--- src/rtl/fp_div_share_pkg.sv ---
// Shared types and sizing helpers for the fixed-point divider share arbiter.
package fp_div_share_pkg;

    typedef enum logic [1:0] {IDLE, BUSY, RESP} state_t;

    function automatic int div_latency(input int width, input int frac_width);
        return width + frac_width + 1;
    endfunction

    function automatic int cnt_width(input int max_count);
        return (max_count < 2) ? 1 : $clog2(max_count + 1);
    endfunction

    localparam int DIV_LATENCY = div_latency(32, 8);

endpackage

--- src/rtl/fp_div_share_arbiter_if.sv ---
// Request/response bundle between the requesters and the divider share arbiter.
interface fp_div_share_arbiter_if #(
    parameter int NUM_REQ = 4,
    parameter int WIDTH   = 32
);
    logic [NUM_REQ-1:0]       req_valid;
    logic [NUM_REQ-1:0]       req_ready;
    logic [NUM_REQ*WIDTH-1:0] req_left;
    logic [NUM_REQ*WIDTH-1:0] req_right;
    logic [NUM_REQ-1:0]       resp_valid;
    logic [NUM_REQ-1:0]       resp_ready;
    logic [WIDTH-1:0]         resp_quotient;
    logic [WIDTH-1:0]         resp_remainder;
    logic                     resp_dbz;
    logic                     resp_timeout;

    modport master (
        output req_valid, req_left, req_right, resp_ready,
        input  req_ready, resp_valid, resp_quotient, resp_remainder, resp_dbz, resp_timeout
    );

    modport slave (
        input  req_valid, req_left, req_right, resp_ready,
        output req_ready, resp_valid, resp_quotient, resp_remainder, resp_dbz, resp_timeout
    );
endinterface

--- src/rtl/fp_div_share_arbiter_rr.sv ---
// Combinational round-robin picker: first set request at or after ptr, wrapping.
module rr_arbiter #(
    parameter int N  = 4,
    parameter int IW = (N > 1) ? $clog2(N) : 1
) (
    input  logic [N-1:0]  req,
    input  logic [IW-1:0] ptr,
    output logic [N-1:0]  grant,
    output logic [IW-1:0] idx,
    output logic          any
);
    always_comb begin
        int unsigned j;
        grant = '0;
        idx   = '0;
        any   = 1'b0;
        j     = 0;
        for (int unsigned k = 0; k < N; k++) begin
            j = (32'(ptr) + k) % N;
            if (!any && req[j]) begin
                any      = 1'b1;
                grant[j] = 1'b1;
                idx      = IW'(j);
            end
        end
    end
endmodule

--- src/rtl/std_fp_div_pipe_32_24_8.sv ---
// Iterative restoring fixed-point divider: (left<<FRAC_WIDTH)/right, level-held go, one-cycle done.
module std_fp_div_pipe_32_24_8 #(
    parameter int WIDTH      = 32,
    parameter int FRAC_WIDTH = 8
) (
    input  logic             clk,
    input  logic             reset,
    input  logic             go,
    input  logic [WIDTH-1:0] left,
    input  logic [WIDTH-1:0] right,
    output logic [WIDTH-1:0] out_quotient,
    output logic [WIDTH-1:0] out_remainder,
    output logic             done
);
    localparam int IT = WIDTH + FRAC_WIDTH;
    localparam int CW = $clog2(IT);

    logic             running;
    logic [CW-1:0]    cnt;
    logic [WIDTH-1:0] rem, divisor, rem_n;
    logic [IT-1:0]    dq, dq_n;
    logic [WIDTH:0]   trial;
    logic             fits;

    always_comb begin
        trial = {rem, dq[IT-1]};
        fits  = trial >= {1'b0, divisor};
        rem_n = fits ? WIDTH'(trial - {1'b0, divisor}) : trial[WIDTH-1:0];
        dq_n  = {dq[IT-2:0], fits};
    end

    // Outputs only change on completion, so the result survives go dropping afterwards.
    always_ff @(posedge clk) begin
        if (reset) begin
            running       <= 1'b0;
            cnt           <= '0;
            rem           <= '0;
            divisor       <= '0;
            dq            <= '0;
            out_quotient  <= '0;
            out_remainder <= '0;
            done          <= 1'b0;
        end else begin
            done <= 1'b0;
            if (!running) begin
                if (go) begin
                    if (left == '0) begin
                        out_quotient  <= '0;
                        out_remainder <= '0;
                        done          <= 1'b1;
                    end else begin
                        dq      <= {left, {FRAC_WIDTH{1'b0}}};
                        rem     <= '0;
                        divisor <= right;
                        cnt     <= '0;
                        running <= 1'b1;
                    end
                end
            end else if (!go) begin
                running <= 1'b0;
            end else begin
                rem <= rem_n;
                dq  <= dq_n;
                cnt <= cnt + 1'b1;
                if (cnt == CW'(IT - 1)) begin
                    running       <= 1'b0;
                    done          <= 1'b1;
                    out_quotient  <= dq_n[WIDTH-1:0];
                    out_remainder <= rem_n;
                end
            end
        end
    end
endmodule

--- src/rtl/fp_div_share_arbiter.sv ---
// Round-robin share of one fixed-point divider among NUM_REQ requesters, one op outstanding.
module fp_div_share_arbiter
    import fp_div_share_pkg::*;
#(
    parameter int NUM_REQ    = 4,
    parameter int WIDTH      = 32,
    parameter int FRAC_WIDTH = 8,
    parameter int TIMEOUT    = 63
) (
    input  logic clk,
    input  logic reset,
    fp_div_share_arbiter_if.slave bus
);
    localparam int IW = (NUM_REQ > 1) ? $clog2(NUM_REQ) : 1;
    localparam int CW = cnt_width(TIMEOUT);

    state_t             state, nstate;
    logic [IW-1:0]      ptr, owner, g_idx;
    logic [NUM_REQ-1:0] grant;
    logic               g_any, take, timeout_hit, div_go, div_done;
    logic [WIDTH-1:0]   left_q, right_q, div_q, div_r, quo_q, rem_q, sel_left, sel_right;
    logic               dbz_q, to_q;
    logic [CW-1:0]      busy_cnt;

    rr_arbiter #(.N(NUM_REQ), .IW(IW)) u_rr (
        .req   (bus.req_valid),
        .ptr   (ptr),
        .grant (grant),
        .idx   (g_idx),
        .any   (g_any)
    );

    std_fp_div_pipe_32_24_8 #(.WIDTH(WIDTH), .FRAC_WIDTH(FRAC_WIDTH)) u_div (
        .clk           (clk),
        .reset         (reset),
        .go            (div_go),
        .left          (left_q),
        .right         (right_q),
        .out_quotient  (div_q),
        .out_remainder (div_r),
        .done          (div_done)
    );

    assign sel_left    = bus.req_left[int'(g_idx) * WIDTH +: WIDTH];
    assign sel_right   = bus.req_right[int'(g_idx) * WIDTH +: WIDTH];
    assign timeout_hit = busy_cnt >= CW'(TIMEOUT);

    always_ff @(posedge clk) begin
        if (reset) state <= IDLE;
        else       state <= nstate;
    end

    // Go is released in the done cycle so the divider neither restarts nor clears its result.
    always_comb begin
        nstate         = state;
        div_go         = 1'b0;
        take           = 1'b0;
        bus.req_ready  = '0;
        bus.resp_valid = '0;
        case (state)
            IDLE: begin
                if (!reset && g_any) begin
                    bus.req_ready = grant;
                    take          = 1'b1;
                    nstate        = BUSY;
                end
            end
            BUSY: begin
                div_go = !div_done && !timeout_hit;
                if (div_done || timeout_hit) nstate = RESP;
            end
            RESP: begin
                bus.resp_valid[owner] = 1'b1;
                if (bus.resp_ready[owner]) nstate = IDLE;
            end
            default: nstate = IDLE;
        endcase
    end

    always_ff @(posedge clk) begin
        if (reset) begin
            ptr      <= '0;
            owner    <= '0;
            left_q   <= '0;
            right_q  <= '0;
            dbz_q    <= 1'b0;
            quo_q    <= '0;
            rem_q    <= '0;
            to_q     <= 1'b0;
            busy_cnt <= '0;
        end else begin
            case (state)
                IDLE: begin
                    if (take) begin
                        left_q   <= sel_left;
                        right_q  <= sel_right;
                        dbz_q    <= (sel_right == '0);
                        owner    <= g_idx;
                        ptr      <= (g_idx == IW'(NUM_REQ - 1)) ? '0 : g_idx + 1'b1;
                        busy_cnt <= '0;
                    end
                end
                BUSY: begin
                    busy_cnt <= busy_cnt + 1'b1;
                    if (div_done) begin
                        quo_q <= div_q;
                        rem_q <= div_r;
                        to_q  <= 1'b0;
                    end else if (timeout_hit) begin
                        quo_q <= '0;
                        rem_q <= '0;
                        to_q  <= 1'b1;
                    end
                end
                default: ;
            endcase
        end
    end

    assign bus.resp_quotient  = quo_q;
    assign bus.resp_remainder = rem_q;
    assign bus.resp_dbz       = dbz_q;
    assign bus.resp_timeout   = to_q;
endmodule

--- src/flat_wrapper.sv ---
// flat-port wrapper written by rule: the top's interface ports become plain ports
module fp_div_share_arbiter_flat import fp_div_share_pkg::*;
#(
    parameter int NUM_REQ    = 4,
    parameter int WIDTH      = 32,
    parameter int FRAC_WIDTH = 8,
    parameter int TIMEOUT    = 63
)
  (clk, reset, bus_req_valid, bus_req_left, bus_req_right, bus_resp_ready, bus_req_ready, bus_resp_valid, bus_resp_quotient, bus_resp_remainder, bus_resp_dbz, bus_resp_timeout);
  fp_div_share_arbiter_if #(.NUM_REQ(NUM_REQ), .WIDTH(WIDTH)) bus_i ();
  input  logic clk;
  input  logic reset;
  input wire logic [$bits(bus_i.req_valid)-1:0] bus_req_valid;
  input wire logic [$bits(bus_i.req_left)-1:0] bus_req_left;
  input wire logic [$bits(bus_i.req_right)-1:0] bus_req_right;
  input wire logic [$bits(bus_i.resp_ready)-1:0] bus_resp_ready;
  output wire logic [$bits(bus_i.req_ready)-1:0] bus_req_ready;
  output wire logic [$bits(bus_i.resp_valid)-1:0] bus_resp_valid;
  output wire logic [$bits(bus_i.resp_quotient)-1:0] bus_resp_quotient;
  output wire logic [$bits(bus_i.resp_remainder)-1:0] bus_resp_remainder;
  output wire logic [$bits(bus_i.resp_dbz)-1:0] bus_resp_dbz;
  output wire logic [$bits(bus_i.resp_timeout)-1:0] bus_resp_timeout;
  assign bus_i.req_valid = bus_req_valid;
  assign bus_i.req_left = bus_req_left;
  assign bus_i.req_right = bus_req_right;
  assign bus_i.resp_ready = bus_resp_ready;
  assign bus_req_ready = bus_i.req_ready;
  assign bus_resp_valid = bus_i.resp_valid;
  assign bus_resp_quotient = bus_i.resp_quotient;
  assign bus_resp_remainder = bus_i.resp_remainder;
  assign bus_resp_dbz = bus_i.resp_dbz;
  assign bus_resp_timeout = bus_i.resp_timeout;
  fp_div_share_arbiter #(.NUM_REQ(NUM_REQ), .WIDTH(WIDTH), .FRAC_WIDTH(FRAC_WIDTH), .TIMEOUT(TIMEOUT)) u_core (.clk(clk), .reset(reset), .bus(bus_i));
endmodule
--- config.mk ---
export PLATFORM = ihp-sg13g2
export DESIGN_NAME = fp_div_share_arbiter_flat
export DESIGN_NICKNAME = d
export VERILOG_FILES = /design/src/rtl/fp_div_share_pkg.sv /design/src/rtl/fp_div_share_arbiter_if.sv /design/src/rtl/fp_div_share_arbiter_rr.sv /design/src/rtl/std_fp_div_pipe_32_24_8.sv /design/src/rtl/fp_div_share_arbiter.sv /design/src/flat_wrapper.sv
export SDC_FILE = /design/constraint.sdc
export NUM_CORES = 1
export LEC_CHECK = 0
export BUFFER_PORTS_ARGS = -buffer_cell sg13g2_buf_2
export CAP_MARGIN = 40
export CORE_MARGIN = 30
export CORE_UTILIZATION = 24
export CTS_BUF_LIST = sg13g2_buf_4 sg13g2_buf_8
export DETAILED_ROUTE_END_ITERATION = 10
export PLACE_DENSITY = 0.53
export SLEW_MARGIN = 15
export SYNTH_ARGS = -nofsm -noshare
export SYNTH_HDL_FRONTEND = slang
export SYNTH_SLANG_ARGS = --single-unit
--- constraint.sdc ---
create_clock -name clk -period 2.5 [get_ports clk]
set_input_delay 0.625 -clock clk [delete_from_list [all_inputs] [get_ports clk]]
set_output_delay 0.625 -clock clk [all_outputs]
set_load 0.02 [all_outputs]
Word-level counts from Yosys, hierarchy flattened
Index checks and enable logic that the tools add are counted.
{ "classes": {"n_reduce_logical": 30, "n_addsub": 7, "n_shift": 2, "order_cmp": 12, "bitwise": 5, "muxes": 81, "n_eq_ne": 10} }
{ "op_table": {"columns": ["op", "n"], "rows": [
  ["$mux W32", 16],
  ["$shiftx A128 B8 Y32", 2],
  ["$mux W40", 4],
  ["$logic_not A32 Y1", 2],
  ["$ge A33 B32 Y1", 1],
  ["$sub A32 B32 Y32", 1],
  ["$mux W6", 5],
  ["$mux W1", 29],
  ["$mux W4", 7],
  ["$mux W2", 8],
  ["$lt A2 B3 Y1 const B", 5],
  ["$add A6 B1 Y6 const B", 2],
  ["$or A4 B4 Y4", 3],
  ["$pmux W6 S2", 1],
  ["$bmux W1 S2", 5],
  ["$demux W1 S2", 5],
  ["$ge A2 B1 Y1 const B", 5],
  ["$logic_and A1 B1 Y1", 10],
  ["$ne A2 B1 Y1 const B", 5],
  ["$reduce_and A3 Y1", 3],
  ["$reduce_and A2 Y1", 4],
  ["$eq A6 B6 Y1 const B", 1],
  ["$ge A6 B6 Y1 const B", 1],
  ["$logic_not A1 Y1", 6],
  ["10 further kinds", 16]
]} }
{ "word_totals": {"reg_bits": 318, "in_bits": 266, "wordCells": 165} }

Logic depth before layout (Yosys ltp)
Gate-level depths: netlist (run 1).
{ "depth": {"depth_word": 17, "ltp_mapped": 17, "depth_no_buf": 12} }

By module
From an unflattened synthesis (run 1), not the netlist that was laid out.
{ "unflattened": {"cells_unflattened": 1954, "hier_area_um2": 32242.1} }
{ "modules_own_cells": {"columns": ["module", "instances", "cells_per_inst", "seq_area_each_um2", "area_each_um2"], "rows": [
  ["std_fp_div_pipe_32_24_8", 1, 1249, 8622.0, 18248.4],
  ["fp_div_share_arbiter", 1, 674, 6956.4, 13690.7],
  ["rr_arbiter", 1, 31, 0.0, 303.0]
]} }

Least setup slack after synthesis (run 1)
Ideal clock, no wire load.
{ "synth_timing": {"kind": "in2out", "start": "input bus_req_valid[0]", "end": "output bus_req_ready[3]", "path_buffers": 5, "required_time_ns": 1.875, "path_slack_ns": -0.224, "path_stages": 10, "t_arrival_ns": 2.099, "cell_sequence": "buf_1 > a21oi_1 > nand2b_1 > a21o_1 > o21ai_1 > buf_1 > buf_2 > buf_2 > buf_1 > nor2_1"} }
{ "synth_via": {"elab_chain_cells": 15, "word_cells_on_any_way": 28, "cone_classes": "18 x mux; 3 x bitwise; 7 x reduce/logical"} }
{ "synth_lines": {"columns": ["item", "line_no", "source"], "rows": [
  ["from (decl)", "flat_wrapper.sv:13", "input wire logic [$bits(bus_i.req_valid)-1:0] bus_req_valid;"],
  ["$bmux W1 S2", "fp_div_share_arbiter_rr.sv:20", "if (!any && req[j]) begin"],
  ["$mux W1 (not written as such)", "fp_div_share_arbiter_rr.sv:20", null],
  ["$mux W1", "fp_div_share_arbiter_rr.sv:20", null],
  ["$logic_not A1 Y1", "fp_div_share_arbiter_rr.sv:20", null],
  ["$logic_and A1 B1 Y1", "fp_div_share_arbiter_rr.sv:20", null],
  ["$mux W1", "fp_div_share_arbiter_rr.sv:20", null],
  ["$logic_not A1 Y1", "fp_div_share_arbiter_rr.sv:20", null],
  ["$logic_and A1 B1 Y1", "fp_div_share_arbiter_rr.sv:20", null],
  ["$mux W1", "fp_div_share_arbiter_rr.sv:20", null],
  ["$logic_not A1 Y1", "fp_div_share_arbiter_rr.sv:20", null],
  ["$logic_and A1 B1 Y1", "fp_div_share_arbiter_rr.sv:20", null],
  ["$mux W1", "fp_div_share_arbiter_rr.sv:20", null],
  ["$logic_and A1 B1 Y1", "fp_div_share_arbiter.sv:62", "if (!reset && g_any) begin"],
  ["$mux W4 (*)", "fp_div_share_arbiter.sv:62", null],
  ["$mux W4 (*)", "fp_div_share_arbiter.sv:60", "case (state)"],
  ["to (decl)", "flat_wrapper.sv:17", "output wire logic [$bits(bus_i.req_ready)-1:0] bus_req_ready;"]
]} }
Mark *: on every way between the ends. The rest lies on a longest branch, timed or not. The select of a mux whose other input is x is not followed.

Final worst setup path (run 1)
Ends and elaborated chain as after synthesis.

==> impl_metrics.ini, run 1 <==
[clock_network]
worst_skew_pair.late_latency_ns = 0.33
cts_tree = done
cts-buffers-inserted = 50
max-clock-path-buffers = 3
buffer_type_at_the_clock_tree_root = sg13g2_buf_8
numClockSinks = 318
cts.reportedPaths.clkPinSlew_ns = 0.04
cts-htree-levels = 3

[grt]
grt_pass1_vias = 16425
grt_antenna_before_repair = 0
grt_usage_pct = 5.47
globalRouteOverflowTotal = 0
grt_max_degree = 9
wire_length_of_the_first_global_routing_pass_um = 119000

[setup_path]
cp_slowest_stage_delay_ns = 0.34
cp.arrival_ns = 1.72
slowest_stage = sg13g2_buf_1
endpoint_kind = output port
crit_required_ns = 1.88
critical_path.cell_chain = buf_2 > nand2b_1 > nor2b_1 > o21ai_1 > buf_1 > nor2_1 > buf_2
crit_path_max_fanout = 8
count_of_buffering_cells_on_the_critical_path_with_inverters_included = 3
critical-path-top-delay-family = buffers and inverters
start_kind = input pin
crit_type = in2out
path_common_cell = sg13g2_buf_2

[drt]
dr_wl_metal4_um = 717
wl_per_cell_um = 29.1
drcViolationCount = 0
drt_first_pass_iters = 4
metal2Wirelength_um = 41000
metal3_wirelength_um = 39000
detail_route.wirelength_um = 80700
vias_per_cell = 5.49
route.antenna.remaining_nets = 0
vias = 15227
drt_iter0_markers = 557

[flow_run]
max_cap_viol_count = 0

[placement]
dp_cells = 2708
place_area_sq_um = 38600
io_buffers = 339
hpwlAfterDp_um = 68200
gp_congestion = 0.548

[pwr]
design_power_total_mw = 13.1
power-per-cell-area_nw_per_um2 = 326
vdd.ir_drop.worst_uv = 6040
cellLeakagePower_nw = 6230

[synth]
ys_seq_elements = 318
syn_area_sq_um = 33200
yosys_warnings = 1
synth_top_area_share_pct = 46.9
synth_cells = 2024
synth.area.top_cells = sg13g2_dfrbpq_1 47%, sg13g2_mux4_1 7.5%, sg13g2_nand2_1 5.9%
synth-seq-area-share_pct = 46.9
netlist-cell-type-count = 39
synth_most_common_cell = sg13g2_dfrbpq_1
avg_inst_size_synth_sq_um = 16.4
yosysTopAreaCell = sg13g2_dfrbpq_1
synth.cells.most_frequent = 318 x sg13g2_dfrbpq_1, 270 x sg13g2_nand2_1, 199 x sg13g2_nor2_1
most_instantiated_flip_flop_cell_in_the_synthesis_netlist = sg13g2_dfrbpq_1

[sta]
fin_worst_hold_slack_ns = 0.282
slew_violations = 0
final.min_clock_period_ns = 2.34
setup-violations-final = 0
timing_worst_slew_pin_value_ns = 0.419
fin_skew_ns = 0.0233
worst_slew_margin_pct = 83.3
max_clock_freq_mhz = 427
report.final.hold_viol_count = 0
drv_fanout = 0
tcrit_tclk_final_pct = 93.6
rsz_0062_raised_after_global_routing = false

[min_path]
hold_class = reg2reg

[final_layout]
fin_cells = 2773
drive_gt1_share_pct = 17.1
area_delta_synth_final_pct = 20.5
finalCoreUtilization_pct = 29.1
antennaDiodeCount = 0
stdcell_area_sq_um = 40000
design.final.nets = 3030

[run_status]
run_status = finished clean

[floorplan]
design.core.area_sq_um = 138000
die-area_sq_um = 187000
dieHeight_um = 432
top_level_ports = 340
initial_utilization_pct = 24.1
row_count = 98
die_x_um = 432
number_of_tap_instances = 0
==> metal layers <==
metal	vias to the layer above	track usage, %	share of wire [%]
Metal1	8432	-	-
Metal2	6699	12.4	51
Metal3	96	9.69	48
Metal4	0	0.0398	0.89
Metal5	-	0	0
==> cell type report <==
cell class | count | area [sq um]
fillers | 9436 | 97600
flip-flops and latches | 318 | 15600
multi-input cells | 1448 | 15400
repair buffers | 594 | 5180
tie cells | 318 | 2310
clock buffers | 58 | 1370
inverters | 34 | 187
clock inverters | 3 | 21.8
==> timing repair <==
item / 4_1_cts / 5_1_grt
endpoints found under the setup margin: 0 / 57
endpoints found under the hold margin: 0 / 0
setup buffers: 0 / 4
hold buffers: 0 / 0
resized for setup: 0 / 2
==> worst min-delay path: cells and delay by family (launching register included) <==
kind	cells	cell delay, ns
and+or+nand+nor	1	0.03
AOI/OAI and AO/OA	1	0.05
DFF	1	0.18
==> power breakdown <==
group	internal, mW	switching, mW
Clock	1.71	1.34
Combinational	1.32	1.34
Sequential	7.21	0.140
Total	10.3	2.81
==> state kept, by name (all words and copies together), names as in the netlist, 6 cells and up <==
signal                      flops
u_core.bus.resp_quotient       32
u_core.bus.resp_remainder      32
u_core.busy_cnt                 6
u_core.left_q                  32
u_core.right_q                 32
u_core.u_div.cnt                6
u_core.u_div.divisor           32
u_core.u_div.dq                40
u_core.u_div.out_quotient      32
u_core.u_div.out_remainder     32
u_core.u_div.rem               32
==> logic make-up (layout without fill, tap and decap cells) <==
group                     count (synthesis)  in the layout  share of synthesized area, %
AOI/OAI and AO/OA                       429            429                          12.5
xor gates and xnor gates                 58             58                          2.53
buffers and inverters                   257            689                          6.78
DFF                                     318            318                          46.9
muxes                                    78             78                          8.16
other                                     1            318                        0.0218
and+or+nand+nor                         883            883                          23.1
==> metrics by stage <==
stage / worst slack, ns / TNS, ns
4_1_cts: 0.0782 / 0
2_1_floorplan: 0.0305 / 0
5_1_grt: 0.0104 / 0
3_5_place_dp: -0.0861 / -0.184
3_3_place_gp: -0.0582 / -0.0582
6_report: 0.159 / 0
==> cell usage in the layout, fill, tap and decap left out, types with 2 or more instances in the layout <==
cell,netlist,routed
sg13g2_and4_1,5,5
sg13g2_nor2_1,199,199
sg13g2_a21oi_2,2,2
sg13g2_tiehi,1,318
sg13g2_nor4_1,25,25
sg13g2_o21ai_1,138,138
sg13g2_xnor2_1,45,45
sg13g2_nand3b_1,12,12
sg13g2_a221oi_1,12,12
sg13g2_or4_1,7,7
sg13g2_and3_1,6,6
sg13g2_nand2_1,270,270
sg13g2_a22oi_1,82,82
sg13g2_a21o_1,14,14
sg13g2_xor2_1,13,13
sg13g2_and2_1,43,43
sg13g2_dfrbpq_2,0,2
sg13g2_nor4_2,6,6
sg13g2_dfrbpq_1,318,316
sg13g2_a21oi_1,181,181
sg13g2_buf_2,22,357
sg13g2_or2_1,7,7
sg13g2_buf_1,171,224
sg13g2_or3_1,2,2
sg13g2_mux2_1,13,13
sg13g2_buf_8,14,69
sg13g2_nor2b_1,40,40
sg13g2_nand2b_1,132,132
sg13g2_nand3_1,54,54
sg13g2_nand4_1,9,9
sg13g2_nor3_2,31,31
sg13g2_mux4_1,65,65
sg13g2_inv_1,33,35
sg13g2_nor3_1,32,32
==> final timing paths <==
kind / from / end / slack (ns) / depth (start not counted)
setup / recovery: bus_req_valid[0] / bus_req_ready[3] / 0.16 / 7
setup reg to reg: u_core.u_div.divisor[12] / u_core.u_div.out_remainder[19] / 0.16 / 16
hold reg to reg: u_core.right_q[19] / u_core.u_div.divisor[19] / 0.28 / 2
hold / removal: u_core.right_q[19] / u_core.u_div.divisor[19] / 0.28 / 2
No activity file was read; power rests on OpenSTA's default activity.
==> run 2, diff against run 1 <==
--- a/config.mk
+++ b/config.mk
@@ -11,7 +11,7 @@
 export CORE_UTILIZATION = 24
 export CTS_BUF_LIST = sg13g2_buf_4 sg13g2_buf_8
 export DETAILED_ROUTE_END_ITERATION = 10
-export PLACE_DENSITY = 0.53
+export PLACE_DENSITY = 0.48
 export SLEW_MARGIN = 15
 export SYNTH_ARGS = -nofsm -noshare
 export SYNTH_HDL_FRONTEND = slang
==> impl_metrics.ini, run 2 (same netlist as run 1, synthesis figures left out) <==
[flow_run]
max_cap_viol_count = 0

[sta]
drv_fanout = 0
slew_violations = 0
fin_worst_hold_slack_ns = 0.286
fin_skew_ns = 0.0121
report.final.hold_viol_count = 0
timing_worst_slew_pin_value_ns = 0.477
tcrit_tclk_final_pct = 93.7
worst_slew_margin_pct = 81.0
setup-violations-final = 0
final.min_clock_period_ns = 2.34
max_clock_freq_mhz = 427
setup_total_negative_slack_ns = 0
rsz_0062_raised_after_global_routing = false

[setup_path]
crit_type = reg2reg
crit_path_max_fanout = 8
cp.arrival_ns = 2.51
endpoint_kind = register
crit_required_ns = 2.67
start_kind = register

[final_layout]
final_cell_mix = 365 x sg13g2_buf_2, 318 x sg13g2_tiehi, 316 x sg13g2_dfrbpq_1
register_ranked_first_by_flip_flop_count = u_core.u_div.dq
design.final.nets = 3021
drive_gt1_share_pct = 17.9
antennaDiodeCount = 0
fillers = 9350
layout.cells.most_common = sg13g2_buf_2
area_delta_synth_final_pct = 20.4
number_of_flip_flops_under_the_largest_register_name = 40
finalCoreUtilization_pct = 29.1

[floorplan]
row_count = 98
design.core.area_sq_um = 138000
die_x_um = 432
initial_utilization_pct = 24.1
dieHeight_um = 432
number_of_tap_instances = 0
die-area_sq_um = 187000
top_level_ports = 340

[drt]
drt_iter0_markers = 611
drcViolationCount = 0
route.antenna.remaining_nets = 0
vias_per_cell = 5.67
metal2Wirelength_um = 44100
dr_wl_metal4_um = 1280
vias = 15675
wl_per_cell_um = 30.9
metal3_wirelength_um = 39900
drt_first_pass_iters = 4
detail_route.wirelength_um = 85300

[pwr]
design_power_total_mw = 13.1
vdd.ir_drop.worst_uv = 17600
cellLeakagePower_nw = 6250
power-per-cell-area_nw_per_um2 = 327

[grt]
globalRouteOverflowTotal = 0
grt_usage_pct = 5.78
grt_max_degree = 9
wire_length_of_the_first_global_routing_pass_um = 126000
grt_antenna_before_repair = 0
grt_pass1_vias = 16704

[clock_network]
cts-buffers-inserted = 50
max-clock-path-buffers = 3
buffer_type_at_the_clock_tree_root = sg13g2_buf_8
cts.reportedPaths.clkPinSlew_ns = 0.04
cts_tree = done
hold_buffers = 0
cts-htree-levels = 3
worst_skew_pair.late_latency_ns = 0.32
numClockSinks = 318

[placement]
io_buffers = 339
hpwlAfterDp_um = 72800
gp_congestion = 0.556

[min_path]
hold_class = reg2reg

[run_status]
run_status = finished clean
-- run 2: cell type report --
cell class | count | area (sq um) | share of cell area (%)
repair buffers | 585 | 5090 | 12.7
clock buffers | 58 | 1370 | 3.42
multi-input cells | 1448 | 15500 | 38.6
clock inverters | 3 | 21.8 | 0.0544
tie cells | 318 | 2310 | 5.77
inverters | 34 | 187 | 0.467
flip-flops and latches | 318 | 15600 | 38.9
-- run 2: path summary, 6_finish.rpt --
kind                                                     start                              to  slack [ns]  cells after the start
worst max-delay path                       u_core.u_div.dq[39]             u_core.u_div.rem[8]        0.16                     16
worst min-delay path            u_core.u_div.out_remainder[20]  u_core.u_div.out_remainder[20]        0.29                      2
worst max register to register             u_core.u_div.dq[39]             u_core.u_div.rem[8]        0.16                     16
worst min register to register  u_core.u_div.out_remainder[20]  u_core.u_div.out_remainder[20]        0.29                      2
-- run 2: report_power, final --
group	internal (mW)	switching [mW]
Sequential	7.21	0.151
Combinational	1.28	1.38
Clock	1.71	1.34
Total	10.2	2.87
-- run 2: routing by layer --
layer | share of wire, % | up-vias | track usage, %
Metal1 | - | 8439 | -
Metal2 | 52 | 7031 | 13.6
Metal3 | 47 | 205 | 9.85
Metal4 | 1.5 | 0 | 0.0552
Metal5 | 0 | - | 0
-- run 2: repair_timing --
action / 4_1_cts / 5_1_grt
endpoints found under the setup margin: 0 / 58
hold endpoints to repair: 0 / 0
setup buffers: 0 / 5
gates resized for setup: 0 / 15
-- run 2: worst max-delay path: stages (launching register included) --
cell	delay [ns]
sg13g2_dfrbpq_1	0.18
sg13g2_nand2b_1	0.12
sg13g2_a221oi_1	0.22
sg13g2_nor3_2	0.08
sg13g2_a21o_1	0.18
sg13g2_a221oi_1	0.16
sg13g2_buf_2	0.13
sg13g2_nor3_2	0.06
sg13g2_nor4_2	0.19
sg13g2_nor4_2	0.07
sg13g2_buf_2	0.10
sg13g2_nor3_2	0.11
sg13g2_buf_8	0.12
sg13g2_buf_4	0.13
sg13g2_nor3_2	0.05
sg13g2_xnor2_1	0.14
sg13g2_o21ai_1	0.15
-- run 2: per-stage QoR --
stage	setup WS, ns	instance area [sq um]	cells
floorplan	0.0305	35500	2341
global placement	-0.0292	38500	2698
detailed placement	-0.0150	38500	2698
CTS	0.0125	39900	2759
global route	0.0123	40000	2764
finish	0.158	40000	2764
